This run uses the ASAP7 PDK with modified .lib files. The gates' delay, capacitance and power values were changed, so the results differ from those of the original ASAP7. The other PDK files (.lef, .gds, wire RC) are unchanged.

===== config.mk =====
export PLATFORM = asap7
export DESIGN_NAME = sample_prefetch
export DESIGN_NICKNAME = d
export VERILOG_FILES = /design/src/rtl/audio_pkg.sv /design/src/rtl/sample_fifo.sv /design/src/rtl/sample_prefetch.sv
export SDC_FILE = /design/constraint.sdc
export NUM_CORES = 1
export LEC_CHECK = 0
export ABC_CLOCK_PERIOD_IN_PS = 860
export BC_NLDM_LIB_FILES = /design/modified/asap7sc7p5t_AO_RVT_FF_nldm_211120.lib /design/modified/asap7sc7p5t_INVBUF_RVT_FF_nldm_220122.lib /design/modified/asap7sc7p5t_OA_RVT_FF_nldm_211120.lib /design/modified/asap7sc7p5t_SIMPLE_RVT_FF_nldm_211120.lib /design/modified/asap7sc7p5t_SEQ_RVT_FF_nldm_220123.lib
export BUFFER_PORTS_ARGS = -buffer_cell BUFx2_ASAP7_75t_R
export CORE_ASPECT_RATIO = 2
export CORE_MARGIN = 3
export CORE_UTILIZATION = 60
export CORNER = BC
export DETAILED_ROUTE_END_ITERATION = 8
export PLACE_DENSITY = 0.83
export RECOVER_POWER = 50
export REMOVE_ABC_BUFFERS = 1
export SYNTH_ARGS = -nofsm -noshare
export SYNTH_HDL_FRONTEND = slang
export SYNTH_SLANG_ARGS = --single-unit

===== constraint.sdc =====
# times in ps, capacitances in fF
create_clock -name clk -period 860 [get_ports clk]
set_input_delay 43 -clock clk [delete_from_list [all_inputs] [get_ports clk]]
set_output_delay 43 -clock clk [all_outputs]
set_load 0.5 [all_outputs]

===== src/rtl/audio_pkg.sv =====
// Shared types and constants for the audio sample path.
// The volume scaler is kept here so every block sees the same product width.
package audio_pkg;

  localparam int SAMPLE_W = 16;
  localparam int VOL_W    = 4;
  localparam int PROD_W   = SAMPLE_W + VOL_W + 1;

  typedef enum logic [1:0] {
    IDLE = 2'd0,
    REQ  = 2'd1,
    WAIT = 2'd2
  } prefetch_state_t;

  // Signed sample times unsigned gain; the extra zero bit keeps volume non-negative.
  function automatic logic signed [PROD_W-1:0] scale_product(
    input logic [SAMPLE_W-1:0] sample,
    input logic [VOL_W-1:0]    vol
  );
    logic signed [PROD_W-1:0] s_ext;
    logic signed [PROD_W-1:0] v_ext;
    s_ext = PROD_W'($signed(sample));
    v_ext = PROD_W'({1'b0, vol});
    return s_ext * v_ext;
  endfunction

endpackage


===== src/rtl/sample_fifo.sv =====
// Single-clock FIFO with registered read data.
// A read of an empty FIFO, or a read during flush, returns zero instead of stale data.
module sample_fifo #(
  parameter int DEPTH = 8,
  parameter int WIDTH = 16
) (
  input  logic                   clk,
  input  logic                   reset,
  input  logic                   wr_en,
  input  logic                   rd_en,
  input  logic                   flush,
  input  logic [WIDTH-1:0]       wr_data,
  output logic [WIDTH-1:0]       rd_data,
  output logic [$clog2(DEPTH):0] count
);

  localparam int AW = $clog2(DEPTH);
  localparam int CW = AW + 1;
  localparam logic [CW-1:0] FULL_C = CW'(DEPTH);

  logic [WIDTH-1:0] mem_q [DEPTH];
  logic [AW-1:0]    wr_ptr_q;
  logic [AW-1:0]    rd_ptr_q;
  logic [CW-1:0]    count_q;
  logic [CW-1:0]    count_d;
  logic [WIDTH-1:0] rd_data_q;
  logic             do_wr;
  logic             do_rd;

  assign do_wr = wr_en && !flush && (count_q != FULL_C);
  assign do_rd = rd_en && !flush && (count_q != '0);

  always_comb begin
    count_d = count_q;
    if (flush) begin
      count_d = '0;
    end else if (do_wr && !do_rd) begin
      count_d = count_q + CW'(1);
    end else if (do_rd && !do_wr) begin
      count_d = count_q - CW'(1);
    end
  end

  always_ff @(posedge clk) begin
    if (do_wr) begin
      mem_q[wr_ptr_q] <= wr_data;
    end
  end

  // Pointers are AW bits wide, so they wrap modulo DEPTH on their own.
  always_ff @(posedge clk) begin
    if (!reset) begin
      wr_ptr_q  <= '0;
      rd_ptr_q  <= '0;
      count_q   <= '0;
      rd_data_q <= '0;
    end else begin
      count_q <= count_d;
      if (flush) begin
        wr_ptr_q <= '0;
        rd_ptr_q <= '0;
      end else begin
        if (do_wr) begin
          wr_ptr_q <= wr_ptr_q + AW'(1);
        end
        if (do_rd) begin
          rd_ptr_q <= rd_ptr_q + AW'(1);
        end
      end
      if (rd_en) begin
        rd_data_q <= do_rd ? mem_q[rd_ptr_q] : '0;
      end
    end
  end

  assign rd_data = rd_data_q;
  assign count   = count_q;

endmodule


===== src/rtl/sample_prefetch.sv =====
// Requests samples from the sine generator, scales them by volume and queues them
// for the codec, which drains one sample per new_frame.
//
//   state | meaning
//   IDLE  | no request outstanding; issue one when play=1 and FIFO not full
//   REQ   | generate_next high this cycle; timeout counter cleared
//   WAIT  | waiting for sample_ready_in; retry after TIMEOUT+1 cycles
module sample_prefetch
  import audio_pkg::*;
#(
  parameter int DEPTH   = 8,
  parameter int TIMEOUT = 15
) (
  input  logic                   clk,
  input  logic                   reset,
  input  logic                   play,
  input  logic                   done,
  input  logic [VOL_W-1:0]       volume,
  input  logic                   sample_ready_in,
  input  logic [SAMPLE_W-1:0]    sample_in,
  output logic                   generate_next,
  input  logic                   new_frame,
  output logic [SAMPLE_W-1:0]    frame_sample,
  output logic                   frame_valid,
  output logic                   underflow,
  output logic [$clog2(DEPTH):0] level
);

  localparam int CNT_W = $clog2(DEPTH) + 1;
  localparam logic [CNT_W-1:0] DEPTH_C   = CNT_W'(DEPTH);
  localparam logic [3:0]       TIMEOUT_C = 4'(TIMEOUT);

  prefetch_state_t          state_q;
  logic                     gen_q;
  logic [3:0]               tmo_q;
  logic                     underflow_q;
  logic                     frame_valid_q;
  logic signed [PROD_W-1:0] product;
  logic [SAMPLE_W-1:0]      scaled;
  logic                     product_unused;
  logic                     wr_en;
  logic [CNT_W-1:0]         fifo_count;

  // Keeping bits [19:4] is an arithmetic shift right by 4, rounding toward -inf.
  assign product        = scale_product(sample_in, volume);
  assign scaled         = product[SAMPLE_W+VOL_W-1:VOL_W];
  assign product_unused = ^{product[PROD_W-1], product[VOL_W-1:0]};

  assign wr_en = (state_q == WAIT) && sample_ready_in && !done;

  sample_fifo #(
    .DEPTH (DEPTH),
    .WIDTH (SAMPLE_W)
  ) u_fifo (
    .clk     (clk),
    .reset   (reset),
    .wr_en   (wr_en),
    .rd_en   (new_frame),
    .flush   (done),
    .wr_data (scaled),
    .rd_data (frame_sample),
    .count   (fifo_count)
  );

  always_ff @(posedge clk) begin
    if (!reset) begin
      state_q       <= IDLE;
      gen_q         <= 1'b0;
      tmo_q         <= '0;
      underflow_q   <= 1'b0;
      frame_valid_q <= 1'b0;
    end else begin
      frame_valid_q <= new_frame;
      // A pop coinciding with done is answered with zero but is not an underflow.
      if (new_frame && !done && (fifo_count == '0)) begin
        underflow_q <= 1'b1;
      end
      if (done) begin
        state_q <= IDLE;
        gen_q   <= 1'b0;
        tmo_q   <= '0;
      end else begin
        case (state_q)
          IDLE: begin
            gen_q <= 1'b0;
            if (play && (fifo_count < DEPTH_C)) begin
              state_q <= REQ;
              gen_q   <= 1'b1;
            end
          end
          REQ: begin
            state_q <= WAIT;
            gen_q   <= 1'b0;
            tmo_q   <= '0;
          end
          WAIT: begin
            if (sample_ready_in) begin
              state_q <= IDLE;
            end else if (tmo_q == TIMEOUT_C) begin
              state_q <= REQ;
              gen_q   <= 1'b1;
            end else begin
              tmo_q <= tmo_q + 4'd1;
            end
          end
          default: begin
            state_q <= IDLE;
            gen_q   <= 1'b0;
            tmo_q   <= '0;
          end
        endcase
      end
    end
  end

  assign generate_next = gen_q;
  assign frame_valid   = frame_valid_q;
  assign underflow     = underflow_q;
  assign level         = fifo_count;

endmodule


===== asap7_excerpts/config.mk =====
# Some lines of asap7/config.mk
# The design's config.mk overrides what is set with ?=.
export DONT_USE_CELLS          = *x1p*_ASAP7* *xp*_ASAP7*
export DONT_USE_CELLS          += SDF* ICG*
export IO_PLACER_H             ?= M4
export IO_PLACER_V             ?= M5
export PLACE_DENSITY ?= 0.60
export MIN_ROUTING_LAYER       ?= M2
export MIN_CLK_ROUTING_LAYER   ?= M4
export MAX_ROUTING_LAYER       ?= M7

===== asap7_excerpts/tech.lef =====
# Some lines of asap7/lef/asap7_tech_1x_201209.lef
LAYER M1
  TYPE ROUTING ;
  DIRECTION VERTICAL ;
  PITCH 0.036 ;
  WIDTH 0.018 ;
END M1
LAYER M2
  TYPE ROUTING ;
  DIRECTION HORIZONTAL ;
  WIDTH 0.018 ;
  PITCH 0.045 0.036 ;
END M2
LAYER M3
  TYPE ROUTING ;
  DIRECTION VERTICAL ;
  PITCH 0.036 ;
  WIDTH 0.018 ;
END M3
LAYER M4
  TYPE ROUTING ;
  DIRECTION HORIZONTAL ;
  PITCH 0.048 ;
  WIDTH 0.024 ;
END M4
LAYER M5
  TYPE ROUTING ;
  DIRECTION VERTICAL ;
  PITCH 0.048 ;
  WIDTH 0.024 ;
END M5
LAYER M6
  TYPE ROUTING ;
  DIRECTION HORIZONTAL ;
  PITCH 0.064 ;
  WIDTH 0.032 ;
END M6
LAYER M7
  TYPE ROUTING ;
  DIRECTION VERTICAL ;
  PITCH 0.064 ;
  WIDTH 0.032 ;
  TYPE ROUTING ;
  DIRECTION VERTICAL ;
END M7
# Some lines of asap7/lef/asap7sc7p5t_28_R_1x_220121a.lef
SITE asap7sc7p5t
  CLASS CORE ;
  SIZE 0.054 BY 0.270 ;
END asap7sc7p5t

===== asap7_excerpts/setRC.tcl =====
# Some lines of asap7/setRC.tcl
# Resistance in kohm and capacitance in fF, per um of wire. Final timing uses extracted values instead.
set_layer_rc -layer M2 -resistance 4.62311E-02 -capacitance 1.84542E-01
set_layer_rc -layer M3 -resistance 3.63251E-02 -capacitance 1.53955E-01
set_layer_rc -layer M4 -resistance 2.03083E-02 -capacitance 1.89434E-01
set_layer_rc -layer M5 -resistance 1.93005E-02 -capacitance 1.71593E-01
set_layer_rc -layer M6 -resistance 1.18619E-02 -capacitance 1.76146E-01
set_layer_rc -layer M7 -resistance 1.25311E-02 -capacitance 1.47030E-01
set_wire_rc -signal -resistance 3.23151E-02 -capacitance 1.73323E-01
set_wire_rc -clock -resistance 5.13971E-02 -capacitance 1.44549E-01

===== asap7_excerpts/modified/cells.lib =====
/* Modified .lib (not the original ASAP7 values) */
/* An excerpt, not the whole library; the values are the modified ones that the flow read. Cells:
   for some kinds of gate, the type with the most instances after synthesis (run 1). Some cells of
   the worst setup path after synthesis (run 1) are included. Some of that path's arcs have their
   delay table, with only the index points near the path's slews and loads. Of an arc's conditions,
   only those that set its delay on the path are kept. Further tables are examples, with their first
   few index points only. All files have the units and conditions of the first. Everything else is
   left out. */
/* /design/modified/asap7sc7p5t_AO_RVT_FF_nldm_211120.lib (modified) */
library (asap7sc7p5t_AO_RVT_FF_nldm_211120) {
  delay_model : table_lookup;
  capacitive_load_unit (1,ff);
  leakage_power_unit : "1pW";
  time_unit : "1ps";
  voltage_unit : "1V";
  input_threshold_pct_fall : 50;
  input_threshold_pct_rise : 50;
  nom_voltage : 0.77;
  output_threshold_pct_fall : 50;
  output_threshold_pct_rise : 50;
  slew_lower_threshold_pct_fall : 10;
  slew_lower_threshold_pct_rise : 10;
  slew_upper_threshold_pct_fall : 90;
  slew_upper_threshold_pct_rise : 90;
  lu_table_template (delay_template_7x7_x1) {
    variable_1 : input_net_transition;
    variable_2 : total_output_net_capacitance;
  }
  cell (AO21x2_ASAP7_75t_R) {
    area : 0.10206;
    pin (Y) {
      direction : output;
      function : "(A1 * A2) + (B)";
      max_capacitance : 92.16;
      timing () {
        related_pin : "A1";
        timing_sense : positive_unate;
        timing_type : combinational;
        cell_rise (delay_template_7x7_x1) {
          index_1 ("10, 20, 40");
          index_2 ("1.44, 2.88");
          values ( \
            "23.0656, 26.735", \
            "25.5947, 29.2569", \
            "29.3025, 33.0288" \
          );
        }
      }
    }
    pin (A1) {
      direction : input;
      capacitance : 0.495708;
      rise_capacitance : 0.495708;
      fall_capacitance : 0.490326;
    }
    pin (A2) {
      direction : input;
      capacitance : 0.508446;
      rise_capacitance : 0.508386;
      fall_capacitance : 0.508446;
    }
    pin (B) {
      direction : input;
      capacitance : 0.508649;
      rise_capacitance : 0.502893;
      fall_capacitance : 0.508649;
    }
  }
  cell (AOI21x1_ASAP7_75t_R) {
    area : 0.11664;
    leakage_power () {
      value : 76.753;
    }
    pin (Y) {
      direction : output;
      function : "(!A1 * !B) + (!A2 * !B)";
      max_capacitance : 23.04;
    }
    pin (A1) {
      direction : input;
      capacitance : 0.991832;
      rise_capacitance : 0.978624;
      fall_capacitance : 0.991832;
    }
    pin (A2) {
      direction : input;
      capacitance : 0.871816;
      rise_capacitance : 0.871072;
      fall_capacitance : 0.871816;
    }
    pin (B) {
      direction : input;
      capacitance : 0.993296;
      rise_capacitance : 0.993296;
      fall_capacitance : 0.991304;
    }
  }
}
/* /design/modified/asap7sc7p5t_INVBUF_RVT_FF_nldm_220122.lib (modified) */
library (asap7sc7p5t_INVBUF_RVT_FF_nldm_211120) {
  lu_table_template (delay_template_7x7_x1) {
    variable_1 : input_net_transition;
    variable_2 : total_output_net_capacitance;
  }
  cell (BUFx2_ASAP7_75t_R) {
    area : 0.0729;
    leakage_power () {
      value : 120.9;
    }
    pin (Y) {
      direction : output;
      function : "A";
      max_capacitance : 92.16;
    }
    pin (A) {
      direction : input;
      capacitance : 0.600124;
      rise_capacitance : 0.600124;
      fall_capacitance : 0.599774;
    }
  }
  cell (BUFx6f_ASAP7_75t_R) {
    area : 0.1458;
    pin (Y) {
      direction : output;
      function : "A";
      max_capacitance : 184.32;
      timing () {
        related_pin : "A";
        timing_sense : positive_unate;
        timing_type : combinational;
        cell_fall (delay_template_7x7_x1) {
          index_1 ("5, 10, 20");
          index_2 ("2.88, 5.76, 11.52");
          values ( \
            "19.8256, 22.5981, 27.2573", \
            "22.7207, 25.473, 30.1665", \
            "27.949, 30.744, 35.3515" \
          );
        }
      }
    }
    pin (A) {
      direction : input;
      capacitance : 1.38649;
      rise_capacitance : 1.38649;
      fall_capacitance : 1.3828;
    }
  }
  cell (INVx1_ASAP7_75t_R) {
    area : 0.04374;
    leakage_power () {
      value : 42.0749;
    }
    pin (Y) {
      direction : output;
      function : "!A";
      max_capacitance : 46.08;
      timing () {
        related_pin : "A";
        timing_sense : negative_unate;
        timing_type : combinational;
        cell_rise (delay_template_7x7_x1) {
          index_1 ("20, 40");
          index_2 ("1.44, 2.88, 5.76");
          values ( \
            "15.9453, 22.1825, 32.6755", \
            "21.233, 29.5882, 42.2399" \
          );
        }
      }
    }
    pin (A) {
      direction : input;
      capacitance : 0.574321;
      rise_capacitance : 0.57429;
      fall_capacitance : 0.574321;
    }
  }
}
/* /design/modified/asap7sc7p5t_OA_RVT_FF_nldm_211120.lib (modified) */
library (asap7sc7p5t_OA_RVT_FF_nldm_211120) {
  lu_table_template (delay_template_7x7_x1) {
    variable_1 : input_net_transition;
    variable_2 : total_output_net_capacitance;
  }
  cell (OA211x2_ASAP7_75t_R) {
    area : 0.11664;
    leakage_power () {
      value : 96.6856;
    }
    pin (Y) {
      direction : output;
      function : "(A1 * B * C) + (A2 * B * C)";
      max_capacitance : 92.16;
      timing () {
        related_pin : "B";
        timing_sense : positive_unate;
        timing_type : combinational;
        when : "(A1 * A2 * C)";
        cell_fall (delay_template_7x7_x1) {
          index_1 ("5, 10");
          index_2 ("1.44, 2.88, 5.76");
          values ( \
            "25.8266, 28.7343, 33.3531", \
            "27.426, 30.3304, 34.9598" \
          );
        }
      }
    }
    pin (A1) {
      direction : input;
      capacitance : 0.400463;
      rise_capacitance : 0.397113;
      fall_capacitance : 0.400463;
    }
    pin (A2) {
      direction : input;
      capacitance : 0.42211;
      rise_capacitance : 0.42185;
      fall_capacitance : 0.42211;
    }
    pin (B) {
      direction : input;
      capacitance : 0.323393;
      rise_capacitance : 0.323393;
      fall_capacitance : 0.318415;
    }
    pin (C) {
      direction : input;
      capacitance : 0.330973;
      rise_capacitance : 0.330973;
      fall_capacitance : 0.324965;
    }
  }
}
/* /design/modified/asap7sc7p5t_SIMPLE_RVT_FF_nldm_211120.lib (modified) */
library (asap7sc7p5t_SIMPLE_RVT_FF_nldm_250407) {
  lu_table_template (delay_template_7x7) {
    variable_1 : input_net_transition;
    variable_2 : total_output_net_capacitance;
  }
  power_lut_template (power_template_7x7) {
    variable_1 : input_transition_time;
    variable_2 : total_output_net_capacitance;
  }
  cell (AND2x2_ASAP7_75t_R) {
    area : 0.08748;
    cell_leakage_power : 134.343;
    leakage_power () {
      value : 134.343;
    }
    pin (Y) {
      direction : output;
      function : "(A * B)";
      max_capacitance : 92.16;
      timing () {
        related_pin : "A";
        timing_sense : positive_unate;
        timing_type : combinational;
        cell_rise (delay_template_7x7) {
          index_1 ("5, 10");
          index_2 ("1.44, 2.88, 5.76");
          values ( \
            "15.8326, 18.5436, 23.2201", \
            "16.8894, 19.5978, 24.2681" \
          );
        }
      }
      internal_power () {
        related_pin : "B";
        rise_power (power_template_7x7) {
          index_1 ("5, 10");
          index_2 ("1.44, 2.88, 5.76");
          values ( \
            "0.88931, 0.919007, 0.947591", \
            "0.875863, 0.901821, 0.933297" \
          );
        }
      }
    }
    pin (A) {
      direction : input;
      capacitance : 0.435456;
      rise_capacitance : 0.435456;
      fall_capacitance : 0.426762;
    }
    pin (B) {
      direction : input;
      capacitance : 0.444298;
      rise_capacitance : 0.443627;
      fall_capacitance : 0.444298;
    }
  }
  cell (FAx1_ASAP7_75t_R) {
    area : 0.20412;
    cell_leakage_power : 184.696;
    leakage_power () {
      value : 184.696;
    }
    pin (CON) {
      direction : output;
      function : "(!A * !B) + (!A * !CI) + (!B * !CI)";
      max_capacitance : 46.08;
    }
    pin (SN) {
      direction : output;
      function : "(A * B * !CI) + (A * !B * CI) + (!A * B * CI) + (!A * !B * !CI)";
      max_capacitance : 46.08;
      timing () {
        related_pin : "B";
        timing_sense : positive_unate;
        timing_type : combinational;
        when : "(A * !CI)";
        cell_rise (delay_template_7x7) {
          index_1 ("20, 40");
          index_2 ("2.88, 5.76, 11.52");
          values ( \
            "77.9003, 126.775, 223.58", \
            "86.2467, 135.434, 232.33" \
          );
        }
      }
    }
    pin (A) {
      direction : input;
      capacitance : 1.81852;
      rise_capacitance : 1.81852;
      fall_capacitance : 1.81685;
    }
    pin (B) {
      direction : input;
      capacitance : 1.99536;
      rise_capacitance : 1.99245;
      fall_capacitance : 1.99536;
    }
    pin (CI) {
      direction : input;
      capacitance : 1.46965;
      rise_capacitance : 1.46765;
      fall_capacitance : 1.46965;
    }
  }
  cell (NAND2x1_ASAP7_75t_R) {
    area : 0.08748;
    cell_leakage_power : 81.7855;
    leakage_power () {
      value : 81.7855;
    }
    pin (Y) {
      direction : output;
      function : "(!A) + (!B)";
      max_capacitance : 46.08;
      timing () {
        related_pin : "B";
        timing_sense : negative_unate;
        timing_type : combinational;
        cell_fall (delay_template_7x7) {
          index_1 ("20, 40");
          index_2 ("1.44, 2.88");
          values ( \
            "10.5562, 14.6532", \
            "13.0146, 18.4339" \
          );
        }
      }
      internal_power () {
        related_pin : "B";
        rise_power (power_template_7x7) {
          index_1 ("5, 10, 20");
          index_2 ("0.72, 1.44, 2.88");
          values ( \
            "0.32892, 0.359616, 0.387702", \
            "0.299994, 0.326626, 0.357603", \
            "0.289768, 0.3057, 0.327075" \
          );
        }
      }
    }
    pin (A) {
      direction : input;
      capacitance : 1.0574;
      rise_capacitance : 1.0574;
      fall_capacitance : 1.0244;
    }
    pin (B) {
      direction : input;
      capacitance : 1.05894;
      rise_capacitance : 1.05736;
      fall_capacitance : 1.05894;
    }
  }
  cell (NOR2x1_ASAP7_75t_R) {
    area : 0.08748;
    cell_leakage_power : 79.8188;
    leakage_power () {
      value : 79.8188;
    }
    pin (Y) {
      direction : output;
      function : "(!A * !B)";
      max_capacitance : 46.08;
      timing () {
        related_pin : "A";
        timing_sense : negative_unate;
        timing_type : combinational;
        cell_rise (delay_template_7x7) {
          index_1 ("5, 10");
          index_2 ("0.72, 1.44");
          values ( \
            "10.9144, 13.9532", \
            "12.8749, 16.0107" \
          );
        }
      }
    }
    pin (A) {
      direction : input;
      capacitance : 0.958707;
      rise_capacitance : 0.92642;
      fall_capacitance : 0.958707;
    }
    pin (B) {
      direction : input;
      capacitance : 0.971687;
      rise_capacitance : 0.971687;
      fall_capacitance : 0.969962;
    }
  }
  cell (OR3x1_ASAP7_75t_R) {
    area : 0.08748;
    cell_leakage_power : 97.561;
    leakage_power () {
      value : 97.561;
    }
    pin (Y) {
      direction : output;
      function : "(A) + (B) + (C)";
      max_capacitance : 46.08;
    }
    pin (A) {
      direction : input;
      capacitance : 0.581789;
      rise_capacitance : 0.581789;
      fall_capacitance : 0.580696;
    }
    pin (B) {
      direction : input;
      capacitance : 0.545736;
      rise_capacitance : 0.535299;
      fall_capacitance : 0.545736;
    }
    pin (C) {
      direction : input;
      capacitance : 0.575179;
      rise_capacitance : 0.563515;
      fall_capacitance : 0.575179;
    }
  }
  cell (OR4x1_ASAP7_75t_R) {
    area : 0.10206;
    pin (Y) {
      direction : output;
      function : "(A) + (B) + (C) + (D)";
      max_capacitance : 46.08;
      timing () {
        related_pin : "C";
        timing_sense : positive_unate;
        timing_type : combinational;
        cell_fall (delay_template_7x7) {
          index_1 ("10, 20");
          index_2 ("0.72, 1.44");
          values ( \
            "46.6279, 51.7923", \
            "49.8085, 54.9664" \
          );
        }
      }
    }
    pin (A) {
      direction : input;
      capacitance : 0.584668;
      rise_capacitance : 0.584668;
      fall_capacitance : 0.583288;
    }
    pin (B) {
      direction : input;
      capacitance : 0.546144;
      rise_capacitance : 0.535908;
      fall_capacitance : 0.546144;
    }
    pin (C) {
      direction : input;
      capacitance : 0.544977;
      rise_capacitance : 0.533703;
      fall_capacitance : 0.544977;
    }
    pin (D) {
      direction : input;
      capacitance : 0.561094;
      rise_capacitance : 0.548836;
      fall_capacitance : 0.561094;
    }
  }
  cell (XNOR2x2_ASAP7_75t_R) {
    area : 0.16038;
    cell_leakage_power : 174.432;
    leakage_power () {
      value : 174.432;
    }
    pin (Y) {
      direction : output;
      function : "(A * B) + (!A * !B)";
      max_capacitance : 92.16;
      timing () {
        related_pin : "A";
        timing_sense : non_unate;
        timing_type : combinational;
        cell_rise (delay_template_7x7) {
          index_1 ("10, 20");
          index_2 ("2.88, 5.76, 11.52");
          values ( \
            "33.8289, 39.5223, 50.3577", \
            "36.6559, 42.364, 53.1965" \
          );
        }
      }
    }
    pin (A) {
      direction : input;
      capacitance : 1.13635;
      rise_capacitance : 1.12962;
      fall_capacitance : 1.13635;
    }
    pin (B) {
      direction : input;
      capacitance : 1.06506;
      rise_capacitance : 1.06506;
      fall_capacitance : 0.964128;
    }
  }
}
/* /design/modified/asap7sc7p5t_SEQ_RVT_FF_nldm_220123.lib (modified) */
library (asap7sc7p5t_SEQ_RVT_FF_nldm_220123) {
  lu_table_template (delay_template_7x7) {
    variable_1 : input_net_transition;
    variable_2 : total_output_net_capacitance;
  }
  power_lut_template (passive_power_template_7x1) {
    variable_1 : input_transition_time;
  }
  cell (DFFHQNx1_ASAP7_75t_R) {
    area : 0.2916;
    leakage_power () {
      value : 197.414;
    }
    pin (QN) {
      direction : output;
      function : "IQN";
      max_capacitance : 46.08;
      timing () {
        related_pin : "CLK";
        timing_sense : non_unate;
        timing_type : rising_edge;
        cell_rise (delay_template_7x7) {
          index_1 ("5, 10");
          index_2 ("0.72, 1.44");
          values ( \
            "60.0837, 66.0134", \
            "62.8835, 68.7424" \
          );
        }
      }
    }
    pin (CLK) {
      direction : input;
      capacitance : 0.51157;
      rise_capacitance : 0.5071;
      fall_capacitance : 0.51157;
      internal_power () {
        when : "(!D * !QN)";
        fall_power (passive_power_template_7x1) {
          index_1 ("5, 10, 20");
          values ( \
            "0.802932, 0.796451, 0.790682" \
          );
        }
      }
    }
    pin (D) {
      direction : input;
      capacitance : 0.608923;
      rise_capacitance : 0.608923;
      fall_capacitance : 0.606871;
    }
    ff (IQN,IQNN) {
      clocked_on : "CLK";
      next_state : "!D";
    }
  }
}

The following results are with the modified .lib, not the original.
Word-level counts from Yosys, hierarchy flattened
Memory sizes are Yosys's and may differ from the RTL's. A register that Yosys moved wholly into a read port is not among the register bits.
Cells that the tools add are included.
{"block": "classes", "n_addsub": 5, "n_mul": 1, "order_cmp": 1, "n_eq_ne": 9, "muxes": 18, "bitwise": 2, "n_reduce_logical": 21}
{"cell": "$mul A16 B5 Y20", "n": 1}
{"cell": "$mux W16", "n": 1}
{"cell": "$mux W4", "n": 4}
{"cell": "$logic_and A1 B1 Y1", "n": 10}
{"cell": "$add A4 B1 Y4 const B", "n": 2}
{"cell": "$pmux W4 S2", "n": 1}
{"cell": "$add A3 B1 Y3 const B", "n": 2}
{"cell": "$mux W2", "n": 3}
{"cell": "$mux W3", "n": 2}
{"cell": "$ne A2 B2 Y1 const B", "n": 3}
{"cell": "$pmux W2 S3", "n": 1}
{"cell": "$mux W1", "n": 5}
{"cell": "$eq A4 B4 Y1 const B", "n": 1}
{"cell": "$logic_not A4 Y1", "n": 1}
{"cell": "$lt A4 B4 Y1 const B", "n": 1}
{"cell": "$ne A4 B4 Y1 const B", "n": 1}
{"cell": "$reduce_and A2 Y1", "n": 2}
{"cell": "$reduce_bool A4 Y1", "n": 1}
{"cell": "$sub A4 B1 Y4 const B", "n": 1}
{"cell": "$logic_not A1 Y1", "n": 3}
{"cell": "$ne A3 B2 Y1 const B", "n": 1}
{"cell": "$reduce_and A3 Y1", "n": 1}
{"cell": "$eq A2 B1 Y1 const B", "n": 1}
{"cell": "$eq A2 B2 Y1 const B", "n": 1}
{"cell": "other kinds (6)", "n": 7}
{"block": "totals", "regBits": 35, "ramBits": 128, "input_bits": 26, "out_inout_bits": 23, "wordCells": 67, "memories": 1}
{"name": "u_fifo.mem_q", "depth": 8, "word_bits": 16, "rd": 1, "rd_clocked_by_memory_dff": 1, "wr": 1, "line_no": "sample_fifo.sv:21", "text": "logic [WIDTH-1:0] mem_q [DEPTH];"}

Logic depth before layout (Yosys ltp)
Gate-level depths: netlist (run 1).
{"block": "logic_depth", "word_depth": 9, "ltp_mapped": 18, "ltp_nobuf": 16}

Modules after synthesis
A second synthesis (run 1) with hierarchy kept.
{"block": "hier_totals", "cells_unflattened": 1139, "hier_area_um2": 143.832}
{"mod": "sample_fifo", "instances": 1, "cells_per_inst": 800, "area_each_um2": 105.749, "seq_area_each_um2": 45.781}
{"mod": "sample_prefetch", "instances": 1, "cells_per_inst": 339, "area_each_um2": 38.083, "seq_area_each_um2": 2.624}

Worst setup path before layout (run 1)
No wires, ideal clock.
{"block": "synth_timing", "path_kind": "in2reg", "start": "input port volume[2]", "end": "memory u_fifo.mem_q[7][14]", "setup_ps": 27.4, "arrival_ps": 627.8, "required_time_ps": 832.6, "setup_slack_ps": 204.8, "path_stages": 15, "path_buffers": 3, "cell_sequence": "BUFx6f -> BUFx2 -> BUFx2 -> NAND2x1 -> XNOR2x2 -> FAx1 -> INVx1 -> FAx1 -> XOR2x2 -> NAND2x1 -> OR4x1 -> OA21x2 -> OA211x2 -> XNOR2x2 -> AO21x2"}
{"block": "synth_between", "elab_chain_len": 1}
{"element": "from (decl)", "line_no": "sample_prefetch.sv:18", "text": "input logic [VOL_W-1:0] volume,"}
{"element": "$mul A16 B5 Y20", "line_no": "audio_pkg.sv:24", "text": "return s_ext * v_ext;"}
{"element": "to (decl)", "line_no": "sample_fifo.sv:21"}
Every way passes these cells.

Use of the excerpt's cells after synthesis (run 1)
{"lib_cell": "DFFHQNx1", "n": 166, "total_area_um2": 48.406}
{"lib_cell": "NAND2x1", "n": 155, "total_area_um2": 13.559}
{"lib_cell": "INVx1", "n": 143, "total_area_um2": 6.255}
{"lib_cell": "AND2x2", "n": 116, "total_area_um2": 10.148}
{"lib_cell": "OA211x2", "n": 72, "total_area_um2": 8.398}
{"lib_cell": "AOI21x1", "n": 52, "total_area_um2": 6.065}
{"lib_cell": "BUFx2", "n": 51, "total_area_um2": 3.718}
{"lib_cell": "OR3x1", "n": 44, "total_area_um2": 3.849}
{"lib_cell": "FAx1", "n": 30, "total_area_um2": 6.124}
{"lib_cell": "XNOR2x2", "n": 29, "total_area_um2": 4.651}
{"lib_cell": "NOR2x1", "n": 26, "total_area_um2": 2.274}
{"lib_cell": "AO21x2", "n": 6, "total_area_um2": 0.612}
{"lib_cell": "BUFx6f", "n": 3, "total_area_um2": 0.437}
{"lib_cell": "OR4x1", "n": 1, "total_area_um2": 0.102}
{"lib_cell": "types not in the excerpt (27)", "n": 271, "total_area_um2": 29.568}
{"lib_cell": "all cells", "n": 1165, "total_area_um2": 144.167}

Worst setup path after synthesis (run 1), arc by arc
No wires, ideal clock.
{"block": "synth_launch", "path_kind": "in2reg", "input_arrival_ps": 43.0}
{"lib_cell": "BUFx6f", "arc": "A to Y", "edge_in_out": "fall to fall", "input_transition_ps": 0.0, "output_load_fF": 6.10, "arc_delay_ps": 20.0}
{"lib_cell": "BUFx2", "arc": "A to Y", "edge_in_out": "fall to fall", "input_transition_ps": 14.5, "output_load_fF": 6.04, "arc_delay_ps": 38.7}
{"lib_cell": "BUFx2", "arc": "A to Y", "edge_in_out": "fall to fall", "input_transition_ps": 30.6, "output_load_fF": 8.53, "arc_delay_ps": 51.3}
{"lib_cell": "NAND2x1", "arc": "A to Y", "edge_in_out": "fall to rise", "input_transition_ps": 41.5, "output_load_fF": 2.10, "arc_delay_ps": 23.6}
{"lib_cell": "XNOR2x2", "arc": "A to Y", "edge_in_out": "rise to fall", "input_transition_ps": 26.7, "output_load_fF": 2.00, "arc_delay_ps": 42.4}
{"lib_cell": "FAx1", "arc": "B to CON", "edge_in_out": "fall to rise", "input_transition_ps": 14.3, "output_load_fF": 0.57, "arc_delay_ps": 23.8}
{"lib_cell": "FAx1", "arc": "CON to SN", "edge_in_out": "rise to fall", "input_transition_ps": 33.7, "output_load_fF": 0.57, "arc_delay_ps": 17.3}
{"lib_cell": "INVx1", "arc": "A to Y", "edge_in_out": "fall to rise", "input_transition_ps": 27.0, "output_load_fF": 1.99, "arc_delay_ps": 20.5}
{"lib_cell": "FAx1", "arc": "B to SN", "edge_in_out": "rise to rise", "input_transition_ps": 25.5, "output_load_fF": 4.69, "arc_delay_ps": 111.0}
{"lib_cell": "XOR2x2", "arc": "B to Y", "edge_in_out": "rise to rise", "input_transition_ps": 129.9, "output_load_fF": 3.53, "arc_delay_ps": 68.4}
{"lib_cell": "NAND2x1", "arc": "B to Y", "edge_in_out": "rise to fall", "input_transition_ps": 23.8, "output_load_fF": 2.00, "arc_delay_ps": 12.7}
{"lib_cell": "OR4x1", "arc": "C to Y", "edge_in_out": "fall to fall", "input_transition_ps": 16.7, "output_load_fF": 0.90, "arc_delay_ps": 50.1}
{"lib_cell": "OA21x2", "arc": "A2 to Y", "edge_in_out": "fall to fall", "input_transition_ps": 19.6, "output_load_fF": 0.32, "arc_delay_ps": 19.4}
{"lib_cell": "OA211x2", "arc": "B to Y", "edge_in_out": "fall to fall", "input_transition_ps": 5.6, "output_load_fF": 1.14, "arc_delay_ps": 25.4}
{"lib_cell": "XNOR2x2", "arc": "A to Y", "edge_in_out": "fall to rise", "input_transition_ps": 10.6, "output_load_fF": 3.96, "arc_delay_ps": 36.1}
{"lib_cell": "AO21x2", "arc": "A1 to Y", "edge_in_out": "rise to rise", "input_transition_ps": 22.7, "output_load_fF": 0.61, "arc_delay_ps": 24.0}
{"block": "synth_capture", "arrival_ps": 627.8, "required_time_ps": 832.6, "setup_slack_ps": 204.8}

The following results are with the modified .lib, not the original.
==> impl_results.md, run 1 <==
* Flop2flop setup slack at 191 ps
* Worst-Skew Late Latency at 108 ps
* CP cell instances: BUFx2 -> OA211x2 -> OR3x1 -> AO32x1 -> AND2x2
* CP Buf/Inv Count at 1
* Largest delay share family, worst path: buffers and inverters
* M2 wire length at 884 um
* Chip Height at 27.9 um
* Final Util at 66.0%
* Synth area leader: DFFHQNx1
* Cts repair resizes at 0
* H-tree lvl count at 4
* Clock slew at reported path FFs at approximately 19 ps
* Mapped Area at 144 um^2
* Slowest CP cell: BUFx2
* RSZ-0062 raised after global routing: false
* DR WL/cell at approximately 2.1 um
* Core ar. at roughly 240 um^2
* Starting DRT DRC Count at 219
* Routed wl M3 at between 1500 and 2000 um
* Clock sink count at approximately 170
* Hold WS at 8.11 ps
* Setup tns final at 0 ps
* CTS Buf Count at 17
* Nets@finish at between 1000 and 1500
* Fill cells at 1243
* Hpwl dp at about 2000 um
* Worst-path fanout max at 88
* Netlist cell types at 41
* TritonCTS clock tree: done
* Yosys reg bits at 166
* Detailed Routing Iterations Pass 1 at 4
* Worst Hold Path EP: u_fifo.rd_data[0]$_SDFFE_PN0P_
* Chip width at ~17 um
* Via count at 9721
* Peak VDD IR at between 0.003 and 0.004 V
* GP Congestion at 0.564
* Final Hold Vio Count at 0
* Comb pwr share at 28.1%
* Die area at 474 um^2
* Clock Skews at 8.78 ps
* Reg2Reg Depth at 5
* I/O Pins at about 50
* Routed Antenna Nets at 0
* Worst-margin pin slew at 441 ps
* P_leak at 138 nW
* First-pass GRT wire length at 4460 um
* Crit share post-route at 77.7%
* Area fraction of the dominant cell type after synthesis at ~34%
* CTS max path bufs at 2
* Vias in the first global route at between 9000 and 10000
* WP data arrival at 774 ps
* Reg-to-Reg End: u_fifo.rd_data[0]$_SDFFE_PN0P_
* WS Path Type: flop to flop
* Pwr per Cell Area at 6310 nW/um^2
* Hold Crit Class: input pin to flop
* CP max stage delay at 240 ps
* Synth warn at 1
* Rel. slew slack at -37.8%
* Synth-to-layout area growth at 7.83%
* Fraction of layout cells with a size suffix above 1 at 37.2%
* Min-delay src: reset
* Final cell count without fillers at 1352
* Via density at 7.19
* DRC viols at 0
* Number of max-slew violations in the final report at approximately 130
* CTS Root Cell: BUFx8
* Placed insts at roughly 1300
* Main flop type after synthesis: DFFHQNx1
* Synth area leaders: DFFHQNx1 34%, NAND2x1 9.4%, AND2x2 7.0%
* Pre-CTS WS at about 180 ps
* Fmax at 1500 MHz
* Cells after Synth at 1165
* Power share of the sequential group at 35.0%
* Setup-failing EPs final at 0
* Internal Dissipation at 0.723 mW
* Failing checks: slew limit
* Grt total ovfl at 0
* Initial Util at 61.2%
* Antenna diode count at 0
* Ys async rst share at 0%
* CP Launch Type: flop
* Synthesized area per cell at 0.124 um^2
* Input/output buffers at 48
* Post-Route WL at 2820 um
* Largest net degree at the start of global routing at 89
* Minimum clock period at 669 ps
* Switching Share at 26.2%
* CP required at 965 ps
* Std-Cell Rows at 80
* Final Worst Setup Slack at 191 ps
* M4 WL at 262 um
* Seq/Total Area, Yosys at 33.6%
* Sw Pwr at 0.257 mW
* Hold Path Depth at 3
* Max-cap violations at 0
* Outcome: finished, violations left
* Total track usage at 7.21%
* Clock power share at approximately 37%
* Critical Path End Type: flop
cells in the final DEF, fill, tap and decap left out, types with 3 or more instances in the layout:
cell type	instances
DFFHQNx1	166
NAND2x1	155
INVx1	145
AND2x2	116
OA211x2	72
OA21x2	67
BUFx2	62
AOI21x1	52
OR3x1	47
AND3x1	41
FAx1	30
XNOR2x2	29
AO21x1	27
NOR2x1	26
AO32x1	24
XOR2x2	21
OR2x2	19
BUFx16f	19
MAJx2	10
AND4x1	9
OAI21x1	8
AO21x2	6
OAI22x1	4
INVx3	4
INVx4	3
AO31x2	3
OR5x1	3
OR3x2	3
synthesized netlist by cell type, drive strengths merged, types with 21 or more instances:
library cell,n
AND2,116
AND3,41
AO21,33
AO32,24
AOI21,52
BUF,68
DFFHQN,166
FA,30
INV,144
NAND2,156
NOR2,26
OA21,67
OA211,72
OR3,50
XNOR2,29
XOR2,21
how the worst max path moves through the flow:
stage / startpoint / end / slack, ps / depth (start not counted)
2_1_floorplan: flop / u_fifo.rd_data[0]$_SDFFE_PN0P_ / 173 / 4
4_1_cts: volume[2] / u_fifo.mem_q[0][13]$_DFFE_PP_ / 290 / 15
3_3_place_gp: volume[2] / u_fifo.mem_q[2][13]$_DFFE_PP_ / 193 / 15
3_5_place_dp: volume[2] / u_fifo.mem_q[0][13]$_DFFE_PP_ / 181 / 15
5_1_grt: flop / u_fifo.rd_data[0]$_SDFFE_PN0P_ / 171 / 5
6_report: flop / u_fifo.rd_data[0]$_SDFFE_PN0P_ / 191 / 5
sequential cells by signal, summed over array words and instances, names as in the netlist, named ones only:
register	count
u_fifo.mem_q	128
generate_next	1
u_fifo.rd_data	16
underflow	1
tmo_q	4
u_fifo.count	4
frame_valid	1
state_q	2
u_fifo.rd_ptr_q	3
u_fifo.wr_ptr_q	3
logic make-up after synthesis:
family,synth area share [%]
AND/OR/NAND/NOR,26.3
AO/OA/AOI/OAI,21.2
buffers and inverters,8.21
flip-flops,33.6
XOR/XNOR,5.56
adder cells (fa/ha/maj),5.16
repair_timing:
item                      in CTS  in global routing
hold endpoints to repair      22                  0
setup buffers                  0                  0
hold buffers                  12                  0
area by class of cell:
| cell class | instances | area [um^2] | area share (%) |
|---|---|---|---|
| clock buffers | 21 | 6.44 | 4.15 |
| clock inverters | 11 | 1.11 | 0.713 |
| inverters | 144 | 6.34 | 4.08 |
| multi-input cells | 787 | 83.9 | 54.0 |
| flip-flops and latches | 166 | 48.4 | 31.1 |
| well taps | 160 | 4.67 | 3.00 |
| repair buffers | 63 | 4.61 | 2.96 |
metal layers:
layer	track usage, %	part of all wire, %	vias up
M4	2.21	9.3	49
M5	1.43	1.6	2
M3	17.3	58	457
M7	0	0	-
M6	0	0	0
M2	13.4	31	5401
M1	-	-	3812
worst register-to-register path, stage by stage, from the launching register on:
cell and delay, ps:
DFFHQNx1 215, BUFx2 256, OA211x2 103, OR3x1 40
AO32x1 36, AND2x2 17
power by group through the flow:
stage                     Combinational (mW)  Clock, mW  Sequential, mW
final                                  0.276      0.362           0.343
after global routing                   0.286      0.373           0.343
after CTS                              0.276      0.363           0.343
after detailed placement               0.274          0           0.356
after global placement                 0.272          0           0.356
after floorplan                        0.246          0           0.355
metrics by stage:
| step | total power, mW | cell area [um^2] |
|---|---|---|
| floorplan | 0.601 | 139 |
| global placement | 0.628 | 147 |
| detailed placement | 0.630 | 147 |
| CTS | 0.981 | 156 |
| global route | 1.00 | 155 |
| finish | 0.980 | 155 |
Power figures use the tool's default switching activity.
==> run 2: changes to the inputs <==
ABC_AREA = 1   (was unset)
ABC_CLOCK_PERIOD_IN_PS = 554   (was 860)
CORE_UTILIZATION = 56   (was 60)
PLACE_DENSITY = 0.82   (was 0.83)
clock period = 554 ps   (was 860 ps; I/O delays follow)
The following results are with the modified .lib, not the original.
==> impl_results.md, run 2 <==
* Outcome: finished, violations left
* Failing checks: capacitance limit, slew limit
* I/O Pins at 49
* M4 WL at approximately 250 um
* CTS Root Cell: BUFx8
* Number of max-slew violations in the final report at 65
* CTS max path bufs at 2
* First-pass GRT wire length at between 4000 and 5000 um
* WP data arrival at 515 ps
* Via count at 9876
* Final Util at 62.5%
* Die area at 501 um^2
* Crit path from: volume[3]
* Nets@finish at 1282
* Worst-path fanout max at 19
* Setup tns final at 0 ps
* Finished Cell Area at between 150 and 200 um^2
* Largest Register: u_fifo.mem_q
* Via density at ~7.0
* Clock slew at reported path FFs at about 19 ps
* Final Hold Vio Count at 0
* Starting DRT DRC Count at 177
* Crit share post-route at 79.2%
* Clock power share at 39.0%
* Most frequent cells in the layout: 192 x AO21x1, 165 x DFFHQNx1, 155 x NAND2x1
* Grt total ovfl at 0
* Synth warn at 1
* Synth-to-layout area growth at 9.11%
* Seq/Total Area, Yosys at about a third
* Hold Crit Class: input pin to flop
* CP required at 631 ps
* Hold WS at 1.91 ps
* RSZ-0062 raised after global routing: false
* Pwr per Cell Area at 9590 nW/um^2
* Synth area leader: DFFHQNx1
* Core ar. at around 250 um^2
* Design Power at 1.52 mW
* Pre-CTS WS at ~13 ps
* Min-delay src: new_frame
* Chip width at 17.4 um
* Antenna diode count at 0
* Placed insts at 1357
* Std-Cell Rows at 83
* Hpwl dp at 2060 um
* Area fraction of the dominant cell type after synthesis at 33.3%
* Routed Antenna Nets at 0
* Max-cap violations at 1
* Final cell count without fillers at between 1000 and 1500
* Leading cell type in the layout, fill and taps excluded: AO21x1
* H-tree lvl count at 4
* Most frequent cells after synthesis: 192 x AO21x1, 166 x DFFHQNx1, 154 x NAND2x1
* Routed wl M3 at 1670 um
* DRC viols at 0
* Synth area leaders: DFFHQNx1 33%, AO21x1 12%, OAI21x1 10%
* Most frequent cell after synthesis: AO21x1
* Ys async rst share at 0%
* Comb pwr share at 26.7%
* CTS Buf Count at 17
* Synthesized area per cell at 0.122 um^2
* TritonCTS clock tree: done
* Sw Pwr at 0.408 mW
* Dpl cell area at 150 um^2
* Clock sink count at about 170
* Peak VDD IR at about 0.0032 V
* Input/output buffers at 48
* Final Worst Setup Slack at roughly 120 ps
* Internal Dissipation at 1.11 mW
* Critical Path End Type: flop
* M2 wire length at 921 um
* Switching Share at 26.8%
* Post-Route WL at 2910 um
* Largest net degree at the start of global routing at 65
* CP Launch Type: input pin
* P_leak at 132 nW
* Fraction of layout cells with a size suffix above 1 at a little over a quarter
* DR WL/cell at just over 2 um
* Reg2Reg Depth at 7
* Cells after Synth at 1197
* Worst-Skew Late Latency at 108 ps
* Main flop type after synthesis: DFFHQNx1
* Rel. slew slack at -30.5%
* Minimum clock period at 439 ps
* Netlist cell types at 28
* Worst-margin pin slew at 418 ps
* WS Path Type: input pin to flop
* Largest register FFs at 128
* Chip Height at 28.8 um
* GP Congestion at 0.559
* Clock Skews at 8.41 ps
* Detailed Routing Iterations Pass 1 at 3
* Setup-failing EPs final at 0
* Initial Util at between 50% and 60%
* Fmax at 2280 MHz
* Yosys reg bits at roughly 170
* Vias in the first global route at 9565
* Mapped Area at 145 um^2
* Hold Path Depth at 4
* Power share of the sequential group at 34.3%
* Total track usage at 7.12%
run 2: area by class of cell:
cell class / count / area (um^2)
multi-input combinational: 829 / 85.6
tap: 166 / 4.84
clock inverter: 7 / 0.642
sequential: 166 / 48.4
clock buffer: 25 / 7.29
timing repair buffer: 76 / 5.76
inverter: 136 / 6.17
fill: 1346 / 95.4
run 2: final timing paths:
| path | endpoint | slack (ps) |
|---|---|---|
| min | u_fifo.rd_data[2]$_SDFFE_PN0P_ | 2 |
| max | u_fifo.mem_q[0][11]$_DFFE_PP_ | 115 |
| max reg2reg | u_fifo.rd_data[11]$_SDFFE_PN0P_ | 130 |
| min reg2reg | u_fifo.mem_q[3][15]$_DFFE_PP_ | 55 |
run 2: what timing repair did:
item,4_1_cts,5_1_grt
hold buffers,16,0
endpoints found under the hold margin,41,0
setup buffers,0,0
gates resized for setup,0,0
setup endpoints to repair,0,0
run 2: critical path: stages:
cell and delay (ps):
BUFx2 50, NAND2x1 38, XOR2x2 48, FAx1 41
INVx1 21, FAx1 81, NOR2x1 26, INVx1 14
AND2x2 26, NAND2x1 18, NOR2x1 27, AOI21x1 26
NAND2x1 12, NAND2x1 11, NAND2x1 24, OAI21x1 14
run 2: routing by layer:
layer,track usage (%),share of wire (%),vias up
M1,-,-,3894
M2,13.0,32,5461
M3,17.2,57,469
M4,1.82,8.7,52
M5,1.80,2.2,0
M6,0,0,0
M7,0,0,-
run 2: cells by family after synthesis:
logic type	Yosys count	share of synthesized area [%]
buffers and inverters	202	7.84
AOI/OAI and AO/OA	412	28.9
and+or+nand+nor	351	21.9
adders and majority gates	35	4.66
xor gates and xnor gates	31	3.42
DFF	166	33.3
run 2: power groups by stage:
stage          registers [mW]  clock network, mW  logic [mW]
3_3_place_gp            0.543                  0       0.400
6_report                0.522              0.594       0.406
4_1_cts                 0.523              0.596       0.407
2_1_floorplan           0.542                  0       0.357
3_5_place_dp            0.543                  0       0.404
5_1_grt                 0.523              0.610       0.422
==> run 3: changes to the inputs <==
ABC_CLOCK_PERIOD_IN_PS = 430   (was 554)
CORE_UTILIZATION = 60   (was 56)
PLACE_DENSITY = 0.83   (was 0.82)
clock period = 430 ps   (was 554 ps; I/O delays follow)
The following results are with the modified .lib, not the original.
==> impl_results.md, run 3 (synthesized netlist as in run 2, its figures left out) <==
* CP Buf/Inv Count at 4
* First-pass GRT wire length at 4680 um
* TritonCTS clock tree: done
* Largest Register: u_fifo.mem_q
* Number of max-slew violations in the final report at 0
* Critical Path End Type: flop
* Pwr per Cell Area at 11800 nW/um^2
* Worst-margin pin slew at 235 ps
* I/O Pins at 49
* Outcome: finished clean
* Clock sink count at 166
* CP Launch Type: input pin
* Via count at 10200
* Min-delay src: new_frame
* Register area at 48.4 um^2
* Detailed Routing Iterations Pass 1 at 4
* Fraction of layout cells with a size suffix above 1 at 30.7%
* Setup tns final at 0 ps
* Crit path from: volume[2]
* Chip Height at 28.0 um
* Minimum clock period at 414 ps
* CTS Buf Count at 17
* Clock slew at reported path FFs at 18 ps
* Post-Route WL at 2910 um
* Leading cell type in the layout, fill and taps excluded: AO21x1
* Crit. path cell count at 15
* Final Worst Setup Slack at 15.8 ps
* Core ar. at 237 um^2
* WP data arrival at 490 ps
* DR WL/cell at between 1.5 and 2 um
* Crit share post-route at 96.3%
* CP max stage delay at roughly 81 ps
* Clock Skews at 8.05 ps
* Starting DRT DRC Count at 220
* Std-Cell Rows at 80
* CTS Root Cell: BUFx8
* Antenna diode count at 0
* Via density at between 6 and 7
* Max-cap violations at 0
* Peak VDD IR at 0.0110 V
* Cts repair resizes at 0
* Rel. slew slack at 26.6%
* WS Path Type: input pin to flop
* Final cell count without fillers at between 1000 and 1500
* CP required at around 500 ps
* Worst-path fanout max at 9
* Chip width at approximately 17 um
* M4 WL at roughly 260 um
* RSZ-0062 raised after global routing: false
* Reg2Reg Depth at 5
* Setup-failing EPs final at 0
* Routed Antenna Nets at 0
* Input/output buffers at 48
* DRC viols at 0
* Placed insts at 1418
* Die area at about 480 um^2
* Initial Util at 61.4%
* M2 wire length at 872 um
* Worst-Skew Late Latency at 109 ps
* R2r startpoint: u_fifo.wr_ptr_q[2]$_SDFFE_PP0P_
* GP Congestion at around 0.55
* Final Hold Vio Count at 0
* H-tree lvl count at 4
* Grt total ovfl at 0
* Hpwl dp at 2110 um
* Largest net degree at the start of global routing at 37
* Largest register FFs at 128
* Slowest CP cell: FAx1
* Largest delay share family, worst path: adder cells
* P_leak at between 100 and 150 nW
* Synth-to-layout area growth at 12.5%
* Total track usage at between 7 and 8%
* Worst setup endpoint: u_fifo.mem_q[3][11]$_DFFE_PP_
* Routed wl M3 at between 1500 and 2000 um
* CP cell instances: BUFx2 -> BUFx3 -> AND2x2 -> XOR2x2 -> FAx1 -> INVx1 -> FAx1 -> XOR2x2 -> AND2x2 -> INVx1 -> NOR2x1 -> AOI21x1 -> NAND3x1 -> NAND2x1 -> OAI21x1
* Fmax at 2410 MHz
* Fill cells at around 1200
* Flop2flop setup slack at 26 ps
* Pre-CTS WS at -96.3 ps
* Most frequent cells in the layout: 192 x AO21x1, 165 x DFFHQNx1, 155 x NAND2x1
* Post-CTS Setup Bufs at 0
* Vias in the first global route at 9843
* Area of the multi-input gates at 85.5 um^2
* Final Util at 69.1%
* CTS max path bufs at 2
* Hold Crit Class: input pin to flop
* Nets@finish at 1350
* Reg-to-Reg End: u_fifo.mem_q[7][4]$_DFFE_PP_
[run 3: cell count changes in the layout (fill, tap and decap cells not counted), sizes merged]
cell     delta
BUF        +65
INV         +2
CKINVDC     +1
[run 3: through the flow]
| step | area, um^2 | total power [mW] | hold slack (ps) |
|---|---|---|---|
| 5_1_grt | 164 | 1.98 | 0.871 |
| 4_1_cts | 164 | 1.94 | 1.69 |
| 2_1_floorplan | 140 | 1.16 | 14.9 |
| 3_5_place_dp | 156 | 1.28 | 51.3 |
| 3_3_place_gp | 156 | 1.27 | 50.9 |
| 6_report | 164 | 1.94 | 0.834 |
[run 3: repair_timing]
item / CTS / global route
setup endpoints to repair: 0 / 0
hold buffers: 17 / 0
endpoints found under the hold margin: 46 / 0
[run 3: how the worst min path moves through the flow]
stage	end	slack, ps	cells after the start
finish	u_fifo.rd_ptr_q[0]$_SDFFE_PP0P_	0.8	6
global route	u_fifo.rd_ptr_q[0]$_SDFFE_PP0P_	0.9	6
CTS	u_fifo.rd_ptr_q[0]$_SDFFE_PP0P_	2	6
detailed placement	state_q[0]$_SDFFE_PP0P_	51	3
global placement	state_q[0]$_SDFFE_PP0P_	51	3
floorplan	underflow$_SDFFE_PN0P_	15	1
[run 3: layout make-up]
type	instances	area share, %
timing repair buffer	144	7.19
clock buffer	22	3.78
multi-input combinational	829	52.3
tap	160	2.85
clock inverter	10	0.579
sequential	166	29.6
inverter	136	3.77
[run 3: metal layers]
layer,up-vias,part of all wire [%],GRT usage [%]
M1,4030,-,-
M2,5609,30,13.2
M3,474,59,18.4
M4,47,8.8,2.01
M5,0,1.9,1.57
M6,0,0,0
M7,-,0,0
[run 3: where the power goes]
| group | internal (mW) | leakage, nW | switching, mW | total, mW |
|---|---|---|---|---|
| Combinational | 0.314 | 98.9 | 0.267 | 0.582 |
| Clock | 0.434 | 9.17 | 0.248 | 0.683 |
| Sequential | 0.665 | 29.2 | 0.00845 | 0.673 |
[run 3: tightest hold or removal path, cell delays in order]
cell	delay, ps
BUFx2	18
BUFx2	28
NAND2x1	12
AO21x1	24
NAND2x1	10
AND3x1	15
